$ cat config.mk
export PLATFORM = asap7
export DESIGN_NAME = pattern_generator
export DESIGN_NICKNAME = d
export VERILOG_FILES = /design/src/rtl/pattern_pkg.sv /design/src/rtl/pattern_generator.sv
export SDC_FILE = /design/constraint.sdc
export NUM_CORES = 1
export LEC_CHECK = 0
export BUFFER_PORTS_ARGS = -buffer_cell BUFx2_ASAP7_75t_R
export CORE_MARGIN = 1
export CORE_UTILIZATION = 62
export CORNER = WC
export DETAILED_ROUTE_END_ITERATION = 10
export PLACE_DENSITY_LB_ADDON = 0.05
export RECOVER_POWER = 100
export SLEW_MARGIN = 40
export SYNTH_ARGS = -nofsm -noshare
export SYNTH_HDL_FRONTEND = slang
export SYNTH_SLANG_ARGS = --single-unit
$ cat constraint.sdc
# times in ps, capacitances in fF
create_clock -name CLK -period 750 [get_ports CLK]
set_input_delay 187.5 -clock CLK [delete_from_list [all_inputs] [get_ports CLK]]
set_output_delay 187.5 -clock CLK [all_outputs]
set_load 0.5 [all_outputs]
$ cat src/rtl/pattern_pkg.sv
// pattern_pkg: shared pattern constant, generator FSM states and byte-select helper
package pattern_pkg;
    localparam logic [31:0] CORRECT_PATTERN = 32'hABCD0102;
    localparam int BYTE_IDX_W = 2;
    typedef enum logic [1:0] {IDLE, SEND, DONE} gen_state_t;
    function automatic logic [7:0] pattern_byte(input logic [BYTE_IDX_W-1:0] idx);
        return CORRECT_PATTERN[8*idx +: 8];
    endfunction
endpackage

$ cat src/rtl/pattern_generator.sv
// pattern_generator: byte-serial repeated-pattern transmitter over a valid/ready stream.
// Optional PATTERN_GEN_ERR_INJECT_EN adds err_inject, corrupting the final byte of a burst.
module pattern_generator
    import pattern_pkg::*;
#(
    parameter int Repetitive_width = 8,
    parameter int output_width = 8
) (
    input  logic                        CLK,
    input  logic                        RST,
    input  logic                        start,
    input  logic                        abort,
    input  logic [Repetitive_width-1:0] N,
    input  logic                        pattern_ready,
`ifdef PATTERN_GEN_ERR_INJECT_EN
    input  logic                        err_inject,
`endif
    output logic [output_width-1:0]     pattern,
    output logic                        pattern_valid,
    output logic                        pattern_check,
    output logic                        busy,
    output logic                        done
);
    localparam logic [Repetitive_width-1:0] ONE = 1;
    gen_state_t state;
    logic [BYTE_IDX_W-1:0] byte_idx, next_idx;
    logic [Repetitive_width-1:0] rep_cnt, n_reg;
    logic accept, last_rep;
    logic [7:0] next_byte;
`ifdef PATTERN_GEN_ERR_INJECT_EN
    logic err_reg;
`endif
    always_comb begin
        accept = pattern_valid && pattern_ready;
        last_rep = rep_cnt == n_reg - ONE;
        next_idx = byte_idx + 1'b1;
`ifdef PATTERN_GEN_ERR_INJECT_EN
        next_byte = (err_reg && last_rep && next_idx == 2'd3) ? 8'h54 : pattern_byte(next_idx);
`else
        next_byte = pattern_byte(next_idx);
`endif
    end
    always_ff @(posedge CLK or posedge RST) begin
        if (RST) begin
            state <= IDLE;
            byte_idx <= '0;
            rep_cnt <= '0;
            n_reg <= '0;
            pattern <= '0;
            pattern_valid <= 1'b0;
            pattern_check <= 1'b0;
            busy <= 1'b0;
            done <= 1'b0;
`ifdef PATTERN_GEN_ERR_INJECT_EN
            err_reg <= 1'b0;
`endif
        end else if (abort) begin
            // abort beats start and a coincident final accept: no done/check pulse
            state <= IDLE;
            pattern <= '0;
            pattern_valid <= 1'b0;
            pattern_check <= 1'b0;
            busy <= 1'b0;
            done <= 1'b0;
        end else begin
            case (state)
                IDLE: begin
                    done <= start && N == '0;
                    pattern_check <= 1'b0;
                    if (start && N != '0) begin
                        state <= SEND;
                        n_reg <= N;
                        byte_idx <= '0;
                        rep_cnt <= '0;
                        pattern <= output_width'(pattern_byte('0));
                        pattern_valid <= 1'b1;
                        busy <= 1'b1;
`ifdef PATTERN_GEN_ERR_INJECT_EN
                        err_reg <= err_inject;
`endif
                    end
                end
                SEND: begin
                    if (accept) begin
                        byte_idx <= next_idx;
                        if (byte_idx == 2'd3)
                            rep_cnt <= rep_cnt + ONE;
                        if (byte_idx == 2'd3 && last_rep) begin
                            state <= DONE;
                            pattern <= '0;
                            pattern_valid <= 1'b0;
                            pattern_check <= 1'b1;
                            done <= 1'b1;
                        end else
                            pattern <= output_width'(next_byte);
                    end
                end
                DONE: begin
                    state <= IDLE;
                    pattern_check <= 1'b0;
                    done <= 1'b0;
                    busy <= 1'b0;
                end
                default: state <= IDLE;
            endcase
        end
    end
endmodule

# --- Yosys cells after proc, flatten, opt, wreduce, memory -nomap -nowiden ---
# Cells that the tools add are included.
totals:
  input_bits: 13
  mem_count: 0
  output_inout_bits: 12
  register_bits: 32
  word_cells: 76
  ram_bits: 0
  romBits: 0
  latchBits: 0
op_classes:
  n_eq_ne: 10
  n_reduce_logical: 22
  multipliers: 0
  n_div: 0
  magnitude_cmp: 0
  n_mux: 30
  bitwise_logic: 1
  addsub: 3
  n_shift: 1
op_table:
  columns: ["cell", "n"]
  rows:
  - ["$mux W8", 7]
  - ["$pmux W8 S2", 2]
  - ["$shiftx A32 B6 Y8 const A", 1]
  - ["$reduce_and A3 Y1", 5]
  - ["$mux W2", 6]
  - ["$mux W1", 9]
  - ["$ne A3 B3 Y1 const B", 3]
  - ["$reduce_bool A3 Y1", 3]
  - ["$add A8 B1 Y8 const B", 1]
  - ["$eq A8 B8 Y1", 1]
  - ["$logic_not A8 Y1", 1]
  - ["$pmux W2 S2", 2]
  - ["$reduce_and A4 Y1", 2]
  - ["$reduce_bool A8 Y1", 1]
  - ["$sub A8 B1 Y8 const B", 1]
  - ["$ne A2 B2 Y1 const B", 3]
  - ["$pmux W1 S2", 3]
  - ["$reduce_and A5 Y1", 1]
  - ["$eq A2 B2 Y1 const B", 2]
  - ["$logic_and A1 B1 Y1", 4]
  - ["$reduce_bool A4 Y1", 1]
  - ["$pmux W1 S3", 1]
  - ["$add A2 B1 Y2 const B", 1]
  - ["$eq A2 B1 Y1 const B", 1]
  - ["other kinds (5)", 5]

# --- Logic depth before layout (Yosys ltp) ---
# Gate-level depths: netlist of run 1.
logic_depth:
  depth_word: 7
  mapped_depth: 7
  mapped_depth_nobuf: 6

# --- Worst setup path before layout of run 1 ---
# OpenSTA, ideal clock, no wires.
synth_path:
  path_kind: "input -> register"
  startpoint: "input N[2]"
  endpoint: "register rep_cnt[5]"
  path_buffers: 0
  arrival_ps: 460.0
  setup_ps: 33.9
  slack_ps: 256.1
  path_stages: 6
  path_cell_list: "OR4x1 -> OA211x2 -> OAI21x1 -> OR4x1 -> XOR2x2 -> AND2x2"
synth_via:
  elab_chain_len: 4
synth_rtl:
  columns: ["element", "line", "text"]
  rows:
  - ["start: declaration", "pattern_generator.sv:13", "input logic [Repetitive_width-1:0] N,"]
  - ["$reduce_bool A8 Y1", "pattern_generator.sv:70", "if (start && N != '0) begin"]
  - ["$logic_and A1 B1 Y1", "pattern_generator.sv:70", null]
  - ["$ne A2 B2 Y1 (no source line)", null, null]
  - ["$reduce_and A5 Y1 (no source line)", null, null]
  - ["end signal: assignment", "pattern_generator.sv:87", "rep_cnt <= rep_cnt + ONE;"]
  - ["end: declaration", "pattern_generator.sv:27", "logic [Repetitive_width-1:0] rep_cnt, n_reg;"]
# Every way passes these cells.
# A chain may end at the register's enable or synchronous reset.

# --- Worst setup path after layout of run 1 ---
layout_path:
  startpoint: "input N[6]"
  endpoint: "register n_reg[7]"
layout_via:
  elab_chain_len: 3
layout_rtl:
  columns: ["element", "line", "text"]
  rows:
  - ["$reduce_bool A8 Y1", "pattern_generator.sv:70", null]
  - ["$logic_and A1 B1 Y1", "pattern_generator.sv:70", null]
  - ["$reduce_and A3 Y1 (no source line)", null, null]
  - ["end signal: assignment", "pattern_generator.sv:48", "n_reg <= '0;"]
  - ["end signal: assignment", "pattern_generator.sv:72", "n_reg <= N;"]
  - ["end: declaration", "pattern_generator.sv:27", null]
# Every way passes these cells.

==> results.txt, run 1 <==
* End of the worst register-to-register path: rep_cnt[5]$_DFFE_PP0P_
* Count of different cell masters after synthesis: 32
* Routed vias/inst: 6.16
* Routed wl M3: about 210 µm
- Gate count after technology mapping: 174
- Die boundary height: ~8.4 µm
- The number of max-slew violations in the final report came to 0.
* Nets: 240
- The worst-case IR drop observed on VDD is between 1 and 1.5 mV.
* Number of buffers created by CTS: 5
* Standard-cell row count: 23
- For the pin with the worst max-slew slack, the measured transition is 147 ps.
- Total setup buffers inserted after CTS: 0
- CTS tree: done
- After routing the design area is 29.4 µm².
* Period minus WS final: 527 ps
- The worst register-to-register path has a depth of 6.
* Resize count post-CTS: 0
- Most common cell after layout, fill and taps aside: BUFx2_ASAP7_75t_R
* Wire length of the first global-routing pass: slightly below 700 µm
* Relative max-transition margin: 54.0%
* Count of endpoints failing hold in the final timing report: 0
* Detailed-routed wire length on M4: 48 µm
* Buffers added on ports: 23
- CP max FO: 8
* Class of the worst hold path: reg -> reg
- Clock-pin slew was measured on the worst setup and hold paths at 40 ps.
* Number of sinks on the clock net: 29
- In the final layout, the share of cells above drive strength 1 is 29.5%.
* Clock insertion delay at the later pin of the skew report: 73 ps
* Leading register cell type out of synthesis: DFFASRHQNx1_ASAP7_75t_R
- Detailed Route Iter0 Violations: 25
* Data required time at the worst endpoint: between 700 and 800 ps
* Synth area leader: DFFASRHQNx1_ASAP7_75t_R
* Buffer depth of the longest clock path: 2
- The number of hold buffers added after CTS was 0.
- Routed wire per std cell: 1.52 µm
* Areal power density over the cells: about 2900 mW/mm²
* Post-detailed-placement cell area: 29.0 µm²
- Final critical-path share of the clock period: 70.3%
- Register bit count reported by yosys: 29
- Via count: approximately 1,700
* CTS Root Buffer Type: BUFx2_ASAP7_75t_R
* Horizontal extent of the die: 8.37 µm
- Yosys warning count: 1
* Area delta synth->final: 16.9%
- Across the run, the number of max-cap violations was 0.
- Hold-critical path endpoint: pattern_check$_DFFE_PP0P_
- Based on the critical path, the design can be clocked at up to 1900 MHz.
- After floorplanning, the core was sized to cover 39.2 µm².
* Total wire length after detailed routing: between 400 and 500 µm
* Count of antenna-violating nets left after detailed routing: 0
- Overall Global Routing Usage: between 8 and 9%
- Die ar.: 70.1 µm²
* Cells on Worst Hold Path: 1
- Fraction of post-synthesis cell area in the top cell type by area: 43.7%
* Startpoint kind of the worst setup timing path: input port
* Worst Skew: 6.54 ps
- For this run, design rule violations remaining after detail routing come to 0.
- The repair_antennas step left the layout with diodes totalling 0.
- Top cells by area in the synthesized netlist: DFFASRHQNx1_ASAP7_75t_R (44%), XNOR2x1_ASAP7_75t_R (5.6%), NAND2x1_ASAP7_75t_R (5.2%)
* Leakage power: 273 nW
- After synthesis, the share of flip-flops with an asynchronous set or reset is 100%.
* Crit. End Element: flip-flop
- Final hold analysis gives a worst-case slack of just over 90 ps.
* Setup Viol. Count Final: 0
- Data arrives at the worst endpoint at 570 ps.
- The flow ran to the end, and the final reports show no timing, DRC or antenna violations.
- The startpoint identified for the worst hold timing path is pattern_check$_DFFE_PP0P_.
- Entering global routing, the biggest net connects 20 pins.
- Global-route congestion overflow total: 0
* Aggregate negative setup slack: 0 ps
- The worst register-to-register path has a setup slack of 233 ps.
* Initial core utilization: 64.1%
- In this run the critical register-to-register path is launched from state[0]$_DFFE_PP0P_.
* Initial DRT Pass Iterations: 2
* Most frequent cells in the layout: BUFx2_ASAP7_75t_R (33), DFFASRHQNx1_ASAP7_75t_R (29), TIEHIx1_ASAP7_75t_R (29)
- Routability-driven placement finished with a final weighted congestion of 0.506.
- After legalization and detailed placement, the total HPWL measured 340 µm.
- Cell Area, Synth: roughly 25 µm²
- The critical path is of the in -> reg type.
- Number of global-route vias before repair: 1,622
* Count of pins on the block boundary: 25
- Share of synthesized area occupied by flip-flops and latches: approximately 44%
- In this run the number of H-tree levels came out at 2.
- Setup repair after global routing missed its margin: no
* Final Core Density: 75.0%
- After synthesis, the mean cell area works out to about 0.14 µm².
- After detailed routing, the wire length on M2 is 149 µm.
-- critical path, stage by stage --
cell                 delay [ps]
BUFx2_ASAP7_75t_R            21
OR4x1_ASAP7_75t_R            36
NOR2x1_ASAP7_75t_R           25
OR4x1_ASAP7_75t_R            89
BUFx2_ASAP7_75t_R            57
BUFx2_ASAP7_75t_R            46
BUFx2_ASAP7_75t_R            48
NAND2x1_ASAP7_75t_R          23
OA21x2_ASAP7_75t_R           35
-- per-stage QoR --
| stage | setup WS, ps | cells | total power, mW |
|---|---|---|---|
| 6_report | 223 | 273 | 0.0848 |
| 5_1_grt | 220 | 273 | 0.0881 |
| 4_1_cts | 248 | 273 | 0.0854 |
| 3_5_place_dp | 175 | 266 | 0.0651 |
| 3_3_place_gp | 175 | 263 | 0.0641 |
| 2_1_floorplan | 256 | 202 | 0.0612 |
-- cells by family after synthesis --
kind of cell           Yosys count  synth area share, %
XOR/XNOR                        16                 10.7
flip-flops                      29                 43.7
other                            2                0.348
buffers and inverters           30                 6.55
AO/OA/AOI/OAI                   30                 13.4
AND/OR/NAND/NOR                 67                 25.4
-- synthesized netlist by cell type (5+ instances only) --
master and count:
DFFASRHQNx1_ASAP7_75t_R 29, INVx1_ASAP7_75t_R 20, NAND2x1_ASAP7_75t_R 15, OR3x1_ASAP7_75t_R 11, AND2x2_ASAP7_75t_R 10, OR4x1_ASAP7_75t_R 10
OA21x2_ASAP7_75t_R 9, XNOR2x1_ASAP7_75t_R 8, BUFx2_ASAP7_75t_R 7, AND3x1_ASAP7_75t_R 6, AO21x1_ASAP7_75t_R 6, OAI21x1_ASAP7_75t_R 5
-- metal layers --
metal	part of all wire, %	track usage [%]
M6	0	0
M5	2.9	2.67
M3	49	16.5
M4	12	3.87
M2	36	16.6
M7	0	0
-- worst max-delay path by stage --
stage,from,end,slack [ps],cells after the start
final,N[6],n_reg[7]$_DFFE_PP0P_,223,9
after global routing,N[6],n_reg[7]$_DFFE_PP0P_,220,9
after CTS,state[1]$_DFFE_PP0P_,rep_cnt[5]$_DFFE_PP0P_,248,5
after detailed placement,N[6],n_reg[7]$_DFFE_PP0P_,175,9
after global placement,N[6],n_reg[0]$_DFFE_PP0P_,175,6
after floorplan,N[2],rep_cnt[5]$_DFFE_PP0P_,256,6
-- final cells by class --
| cell class | instances | area [µm²] |
|---|---|---|
| Inverter | 21 | 0.919 |
| Timing Repair Buffer | 27 | 1.97 |
| Tie cell | 30 | 1.31 |
| Sequential cell | 29 | 11.0 |
| Fill cell | 225 | 9.83 |
| Tap cell | 46 | 1.34 |
| Multi-Input combinational cell | 113 | 12.3 |
| Clock buffer | 7 | 0.612 |
-- where the power goes --
| part | switching [mW] | internal [mW] |
|---|---|---|
| logic | 0.0119 | 0.0139 |
| clock network | 0.0110 | 0.00979 |
| registers | 0.00649 | 0.0315 |
| total | 0.0293 | 0.0552 |
Power figures use the tool's default switching activity.
==> inputs of run 2 (changes only) <==
- CORE_UTILIZATION: 62 -> 52
- clock period: 750 -> 450 ps (I/O delays scaled with it)
==> results.txt, run 2 (synthesis gave the netlist of run 1 again) <==
* Worst hold slack after final layout: 69.9 ps
- The worst register-to-register path has a depth of 6.
* Post-layout worst setup margin: -13.2 ps
- Detailed Route Iter0 Violations: 21
- For hold timing, the worst endpoint is n_reg[3]$_DFFE_PP0P_.
- Summed over all nets, the switching power comes to 0.0521 mW.
- Setup violations remaining at the end of the flow were counted as 3.
- Buffers added on ports: 23
- Combinational logic burns 37.7% of the power.
- The first detailed-routing pass ran for 2 iterations.
- DRC violation count after routing: 0
- Die ar.: 80.2 µm²
* Maximum number of pins on one net before global-route repair: 30
* Internal power: a little under 0.1 mW
* End of the worst register-to-register path: done$_DFFE_PP0P_
- STA puts the critical path data arrival time at ~500 ps.
- After detailed placement, the total cell area comes to 31.3 µm².
- In this run the remaining antenna-violating nets after routing total 0.
- Routed wl M3: approximately 230 µm
- Number of buffers added to fix hold violations after cts: 0
- Nets: 274
- Relative max-transition margin: -18.4%
- Maximum vdd drop: 1.35 mV
* Detailed-routed wire length on M4: ~40 µm
- Most common cell after layout, fill and taps aside: BUFx2_ASAP7_75t_R
- Period minus WS final: 463 ps
- The final reports fail on slew limit, setup timing.
- Standard-cell row count: 25
- From bottom edge to top edge, the die measures 8.96 µm.
- Final Cell Area: 32.2 µm²
- The number of antenna diodes in the final layout is 0.
- The final critical path takes up 103% of the cycle.
* Count of pins over their slew limit: 30
- The setup path with the least slack is of type reg -> reg.
* Total wire length after detailed routing: 449 µm
- CTS Root Buffer Type: BUFx2_ASAP7_75t_R
* HPWL Detailed: 361 µm
- Wire length of the first global-routing pass: 746 µm
- Start point of the worst hold path: N[3]
* H-tree depth: 2
* Part of the power in registers: 40.4%
- Leakage power: roughly 320 nW
- Setup repair after global routing could not meet its margin everywhere.
- Horizontal extent of the die: 8.96 µm
* Area delta synth->final: 27.9%
* Routed wire per std cell: 1.44 µm
- Clock slew seen by the registers of the worst setup and hold paths: 40 ps
* Number of maximum-capacitance violations: 0
* Data required time at the worst endpoint: 493 ps
- STA classifies the critical path startpoint as a flip-flop.
- Number of sinks on the clock net: 29
- Max Clock Freq: 2160 MHz
- Reg-to-Reg Start: n_reg[1]$_DFFE_PP0P_
* Worst Skew: 6.10 ps
- In this run, the clock network consumes 21.9% of the power.
- Of the cells placed in the final design, the portion with a size suffix greater than 1 is 39.7%.
- The core region is 46.7 µm².
- Actual transition at the worst max-transition pin: about 380 ps
- In this run the register-to-register setup slack is -13 ps.
- Outcome: finished with violations
* Overall Global Routing Usage: 7.48%
- The design draws 0.149 mW.
- Of all nets on the critical path, the largest fanout is 6.
- Cells on Worst Hold Path: 2
- Once the floorplan was initialized, standard cells occupied 53.9% of the core.
* Via count: approximately 1,900
- Areal power density over the cells: 4630 mW/mm²
* Fraction of power spent switching nets: 35.0%
- The total overflow left after global routing is 0.
* Count of endpoints failing hold in the final timing report: 0
- Clock insertion delay at the later pin of the skew report: just over 70 ps
- Crit. End Element: flip-flop
- The number of global-route vias before repair was 1,715.
- Count of pins on the block boundary: 25
* Buffer depth of the longest clock path: 2
* CTS tree: done
* Last weighted congestion value of the routability-driven placer: 0.514
* Routed vias/inst: a little under 6
- In the final routing, the length of wire on M2 measures ~170 µm.
- Most frequent cells in the layout: BUFx2_ASAP7_75t_R (67), DFFASRHQNx1_ASAP7_75t_R (29), TIEHIx1_ASAP7_75t_R (29)
* Class of the worst hold path: in -> reg
- Number of buffers created by CTS: 5
-- run 2: worst max-delay path: stages, from the launching register on --
cell                     delay, ps
DFFASRHQNx1_ASAP7_75t_R        129
AND3x1_ASAP7_75t_R              46
XNOR2x1_ASAP7_75t_R             31
OR4x1_ASAP7_75t_R               59
OR4x1_ASAP7_75t_R               75
OR5x1_ASAP7_75t_R               72
AOI21x1_ASAP7_75t_R             21
-- run 2: what timing repair did --
item | in CTS | in global routing
setup buffers | 1 | 4
gates resized for setup | 0 | 0
pin swaps | 4 | 2
endpoints found under the setup margin | 4 | 6
-- run 2: cell type report --
cell class / instances / area, µm²
well taps: 50 / 1.46
tie cells: 30 / 1.31
inverters: 21 / 0.933
flip-flops and latches: 29 / 11.0
fillers: 260 / 14.5
repair buffers: 61 / 4.48
multi-input cells: 113 / 12.4
clock buffers: 8 / 0.583
-- run 2: per-layer routing --
layer	vias up	share of wire, %	GRT usage (%)
M6	0	0	0
M1	713	-	-
M7	-	0	0
M3	95	51	15.5
M2	1040	38	15.5
M4	12	8.9	3.31
M5	0	2.4	2.14
-- run 2: worst max-delay path by stage --
stage                              start                         to  slack, ps  cells after the start
finish              n_reg[1]$_DFFE_PP0P_           done$_DFFE_PP0P_        -13                      6
global route        n_reg[1]$_DFFE_PP0P_  pattern_check$_DFFE_PP0P_        -28                      6
CTS                 n_reg[1]$_DFFE_PP0P_           done$_DFFE_PP0P_        -14                      6
detailed placement                  N[6]     rep_cnt[5]$_DFFE_PP0P_        -13                      7
global placement    n_reg[2]$_DFFE_PP0P_  pattern_check$_DFFE_PP0P_         -9                      6
floorplan           n_reg[2]$_DFFE_PP0P_  pattern_check$_DFFE_PP0P_         -4                      6
-- run 2: power groups by stage --
stage	sequential, mW	clock, mW	combinational [mW]
after floorplan	0.0629	0	0.0389
after global placement	0.0612	0	0.0549
after detailed placement	0.0615	0	0.0556
after CTS	0.0602	0.0332	0.0562
after global routing	0.0609	0.0352	0.0590
final	0.0602	0.0326	0.0562
-- run 2: metrics by stage --
| step | setup slack, ps | std cells | util, % | setup TNS, ps |
|---|---|---|---|---|
| floorplan | -3.58 | 202 | - | -6.86 |
| global placement | -8.85 | 299 | 67.2 | -36.9 |
| detailed placement | -12.6 | 299 | 67.2 | -66.1 |
| CTS | -14.5 | 308 | 68.6 | -37.2 |
| global route | -27.6 | 312 | 69.0 | -103 |
| finish | -13.2 | 312 | 69.0 | -32.5 |
==> inputs of run 3 (changes only) <==
- ABC_AREA: not set -> 1
- CORE_UTILIZATION: 52 -> 54
==> results.txt, run 3 <==
- The tree built by TritonCTS fans out to 29 sinks.
- IR analysis of the VDD net gives a maximum drop of 1.54 mV.
- Fill cell count: ~370
* Yosys warning count: 1
* Buffers added on ports: 23
* Number of maximum-capacitance violations: 0
- Last weighted congestion value of the routability-driven placer: 0.582
* Ys async rst share: 100%
- The finished layout holds 398 standard cells, fillers aside.
* Antenna diode count: 0
- Placeable core region: 58.0 µm²
- The global routing stage identified its most utilized layer as M3.
- Via count: ~2,200
- For this design the ratio of total power to cell area is 6450 mW/mm².
* Buffer depth of the longest clock path: 2
- Number of global-route vias before repair: 2,182
- Post-layout worst setup margin: -4.69 ps
* Clock slew seen by the registers of the worst setup and hold paths: around 46 ps
* CTS tree: done
- Critical path's largest stage delay: 130 ps
- In the layout the commonest cells are BUFx2_ASAP7_75t_R (63), INVx1_ASAP7_75t_R (48), DFFASRHQNx1_ASAP7_75t_R (29), TIEHIx1_ASAP7_75t_R (29), OAI21x1_ASAP7_75t_R (28).
- Slowest CP cell: DFFASRHQNx1_ASAP7_75t_R
* Family of cells with the greatest summed delay on the critical path: simple AND/OR/NAND/NOR gates
* Final critical-path share of the clock period: 101%
- Buffers inserted during clock tree synthesis total 5.
- Global routing consumed, on the M2 layer, 16.3% of the routing resources.
* Violations in the final reports: setup timing
* Global-route congestion overflow total: 0
- The tree is rooted in a BUFx2_ASAP7_75t_R.
- In this run, placement finished with an instance count of 387.
- At the worst endpoint, the arrival time is 499 ps.
- The worst setup path is captured at a flip-flop.
- By count the netlist is led by INVx1_ASAP7_75t_R (47), DFFASRHQNx1_ASAP7_75t_R (29), OAI21x1_ASAP7_75t_R (28), NOR2x1_ASAP7_75t_R (27), NAND2x1_ASAP7_75t_R (26).
- The library cell used most frequently in the layout, excluding fill and tap cells, is BUFx2_ASAP7_75t_R.
* Outcome: finished with violations
- Derived from the worst setup path, the maximum achievable clock frequency is 2200 MHz.
* Share of synthesized area occupied by flip-flops and latches: 34.3%
* CP max FO: 5
- The path class of the tightest hold or removal check is in -> async.
* Horizontal extent of the die: 9.70 µm
- The synthesized design contains 29 register bits.
* Overall Global Routing Usage: 7.68%
- Most instantiated library cell after synthesis: INVx1_ASAP7_75t_R
* Relative max-transition margin: 58.9%
* Leading register cell type out of synthesis: DFFASRHQNx1_ASAP7_75t_R
* DRC violation count after routing: 0
- Synth area leader: DFFASRHQNx1_ASAP7_75t_R
* Area delta synth->final: 24.9%
- The total count of hold-check failures in the final report was 0.
- After detailed routing, the total wire length is 548 µm.
- Worst slack at placement: -15.1 ps
- For this run, global-route usage on M3 was measured as 16.6%.
- Chain of cells forming the critical path: NAND3x2 > OAI21x1 > NAND2x1 > XOR2x2 > NAND2x1 > NOR2x1 > AOI21x1 > NOR2x1 > OAI21x1
* Count of antenna-violating nets left after detailed routing: 0
- HPWL Detailed: about 460 µm
- Data required time at the worst endpoint: 494 ps
* Cell Area, Synth: 32.0 µm²
* Avg Synthesized Cell Area: roughly 0.13 µm²
- The floorplan has 28 rows.
- Die ar.: about 94 µm²
* Initial core utilization: 55.3%
* Number of buffers added to fix hold violations after cts: 0
- Period minus WS final: between 400 and 500 ps
- Leakage power: 399 nW
* Die boundary height: 9.70 µm
- For the pin with the worst max-slew slack, the measured transition is 132 ps.
- The clock tree synthesis step divided the H-tree into 2 levels.
* Routed vias/inst: about 5.6
- The critical path is of the reg -> reg type.
- The final layout contains about 350 nets.
* Worst hold slack after final layout: 57.4 ps
* Global-route M4 utilization: 2.32%
- The first global-routing pass estimated about 950 µm of wire.
* Worst Skew: 7.25 ps
- Maximum number of pins on one net before global-route repair: 19
- The completed layout was analyzed and its total power is about 0.26 mW.
- In this run, the number of DRC markers left after iteration 0 of detailed routing was 19.
* Fraction of post-synthesis cell area in the top cell type by area: ~34%
- The pre-antenna-repair detailed-routing pass consisted of 3 iterations.
* Clock insertion delay at the later pin of the skew report: between 70 and 80 ps
- Gate count after technology mapping: ~250
* Count of different cell masters after synthesis: 33
- Worst path bufs/invs: 0
- The post-route netlist has 31.9% of its cells at a drive strength greater than 1.
* Setup Viol. Count Final: 4
* Final Core Density: 69.0%
- STA classifies the critical path startpoint as a flip-flop.
- Count of pins on the block boundary: 25
- Yosys attributes the largest share of cell area to DFFASRHQNx1_ASAP7_75t_R (34%), OAI21x1_ASAP7_75t_R (10%), NOR2x1_ASAP7_75t_R (7.4%).
- The number of max-slew violations in the final report came to 0.
* Routed wire per std cell: 1.38 µm
- Setup repair after global routing could not meet its margin everywhere.
run 3: metrics by stage:
| step | area [µm²] | setup TNS [ps] |
|---|---|---|
| after floorplan | 33.3 | -15.2 |
| after global placement | 38.9 | -37.6 |
| after detailed placement | 39.2 | -50.9 |
| after CTS | 40.1 | -8.74 |
| after global routing | 40.0 | -96.1 |
| final | 40.0 | -14.6 |
run 3: cell families after synthesis:
logic type                share of synthesized area (%)
AOI/OAI and AO/OA                                  20.3
xor gates and xnor gates                           8.10
buffers and inverters                              9.15
DFF                                                34.3
other                                             0.273
and+or+nand+nor                                    27.8
run 3: power by group:
part / switching [mW] / total (mW) / internal, mW / leakage, nW
logic: 0.0775 / 0.141 / 0.0634 / 325
registers: 0.0103 / 0.0707 / 0.0604 / 60.1
clock network: 0.0210 / 0.0461 / 0.0250 / 14.1
total: 0.109 / 0.258 / 0.149 / 399
run 3: metal layers:
metal,wire [µm],share of wire (%),vias up
M5,12,2.2,0
M3,295,54,74
M2,207,38,1235
M1,-,-,924
M4,31,5.7,15
M7,0,0,-
M6,0,0,0
run 3: final cells by class:
class | instances | area [µm²] | area share (%)
Inverter | 51 | 2.29 | 5.72
Timing Repair Buffer | 63 | 4.91 | 12.3
Sequential cell | 29 | 11.0 | 27.5
Tap cell | 56 | 1.63 | 4.08
Clock buffer | 8 | 0.846 | 2.11
Multi-Input combinational cell | 161 | 18.0 | 45.0
Tie cell | 30 | 1.31 | 3.28
run 3: what timing repair did:
| item | CTS | global route |
|---|---|---|
| pin swaps | 3 | 0 |
| gates resized for setup | 0 | 1 |
| endpoints found under the setup margin | 4 | 6 |
| setup buffers | 1 | 2 |
run 3: path summary, 6_finish.rpt:
| kind | cells past startpoint | start | endpoint | slack (ps) |
|---|---|---|---|---|
| worst max-delay path | 9 | n_reg[2]$_DFFE_PP0P_ | pattern_valid$_DFFE_PP0P_ | -5 |
| worst min-delay path | 2 | RST | pattern[3]$_DFFE_PP0P_ | 57 |
| worst max register to register | 9 | n_reg[2]$_DFFE_PP0P_ | pattern_valid$_DFFE_PP0P_ | -5 |
| worst min register to register | 1 | busy$_DFFE_PP0P_ | busy$_DFFE_PP0P_ | 81 |
| max in group asynchronous | 3 | RST | n_reg[4]$_DFFE_PP0P_ | 266 |
| min in group CLK | 1 | busy$_DFFE_PP0P_ | busy$_DFFE_PP0P_ | 81 |
run 3: worst reg2reg max path, stage delays in order, from the launching register on:
cell and delay [ps]:
DFFASRHQNx1_ASAP7_75t_R 130, NAND3x2_ASAP7_75t_R 63, OAI21x1_ASAP7_75t_R 38, NAND2x1_ASAP7_75t_R 29, XOR2x2_ASAP7_75t_R 45, NAND2x1_ASAP7_75t_R 21, NOR2x1_ASAP7_75t_R 19, AOI21x1_ASAP7_75t_R 34
NOR2x1_ASAP7_75t_R 26, OAI21x1_ASAP7_75t_R 20
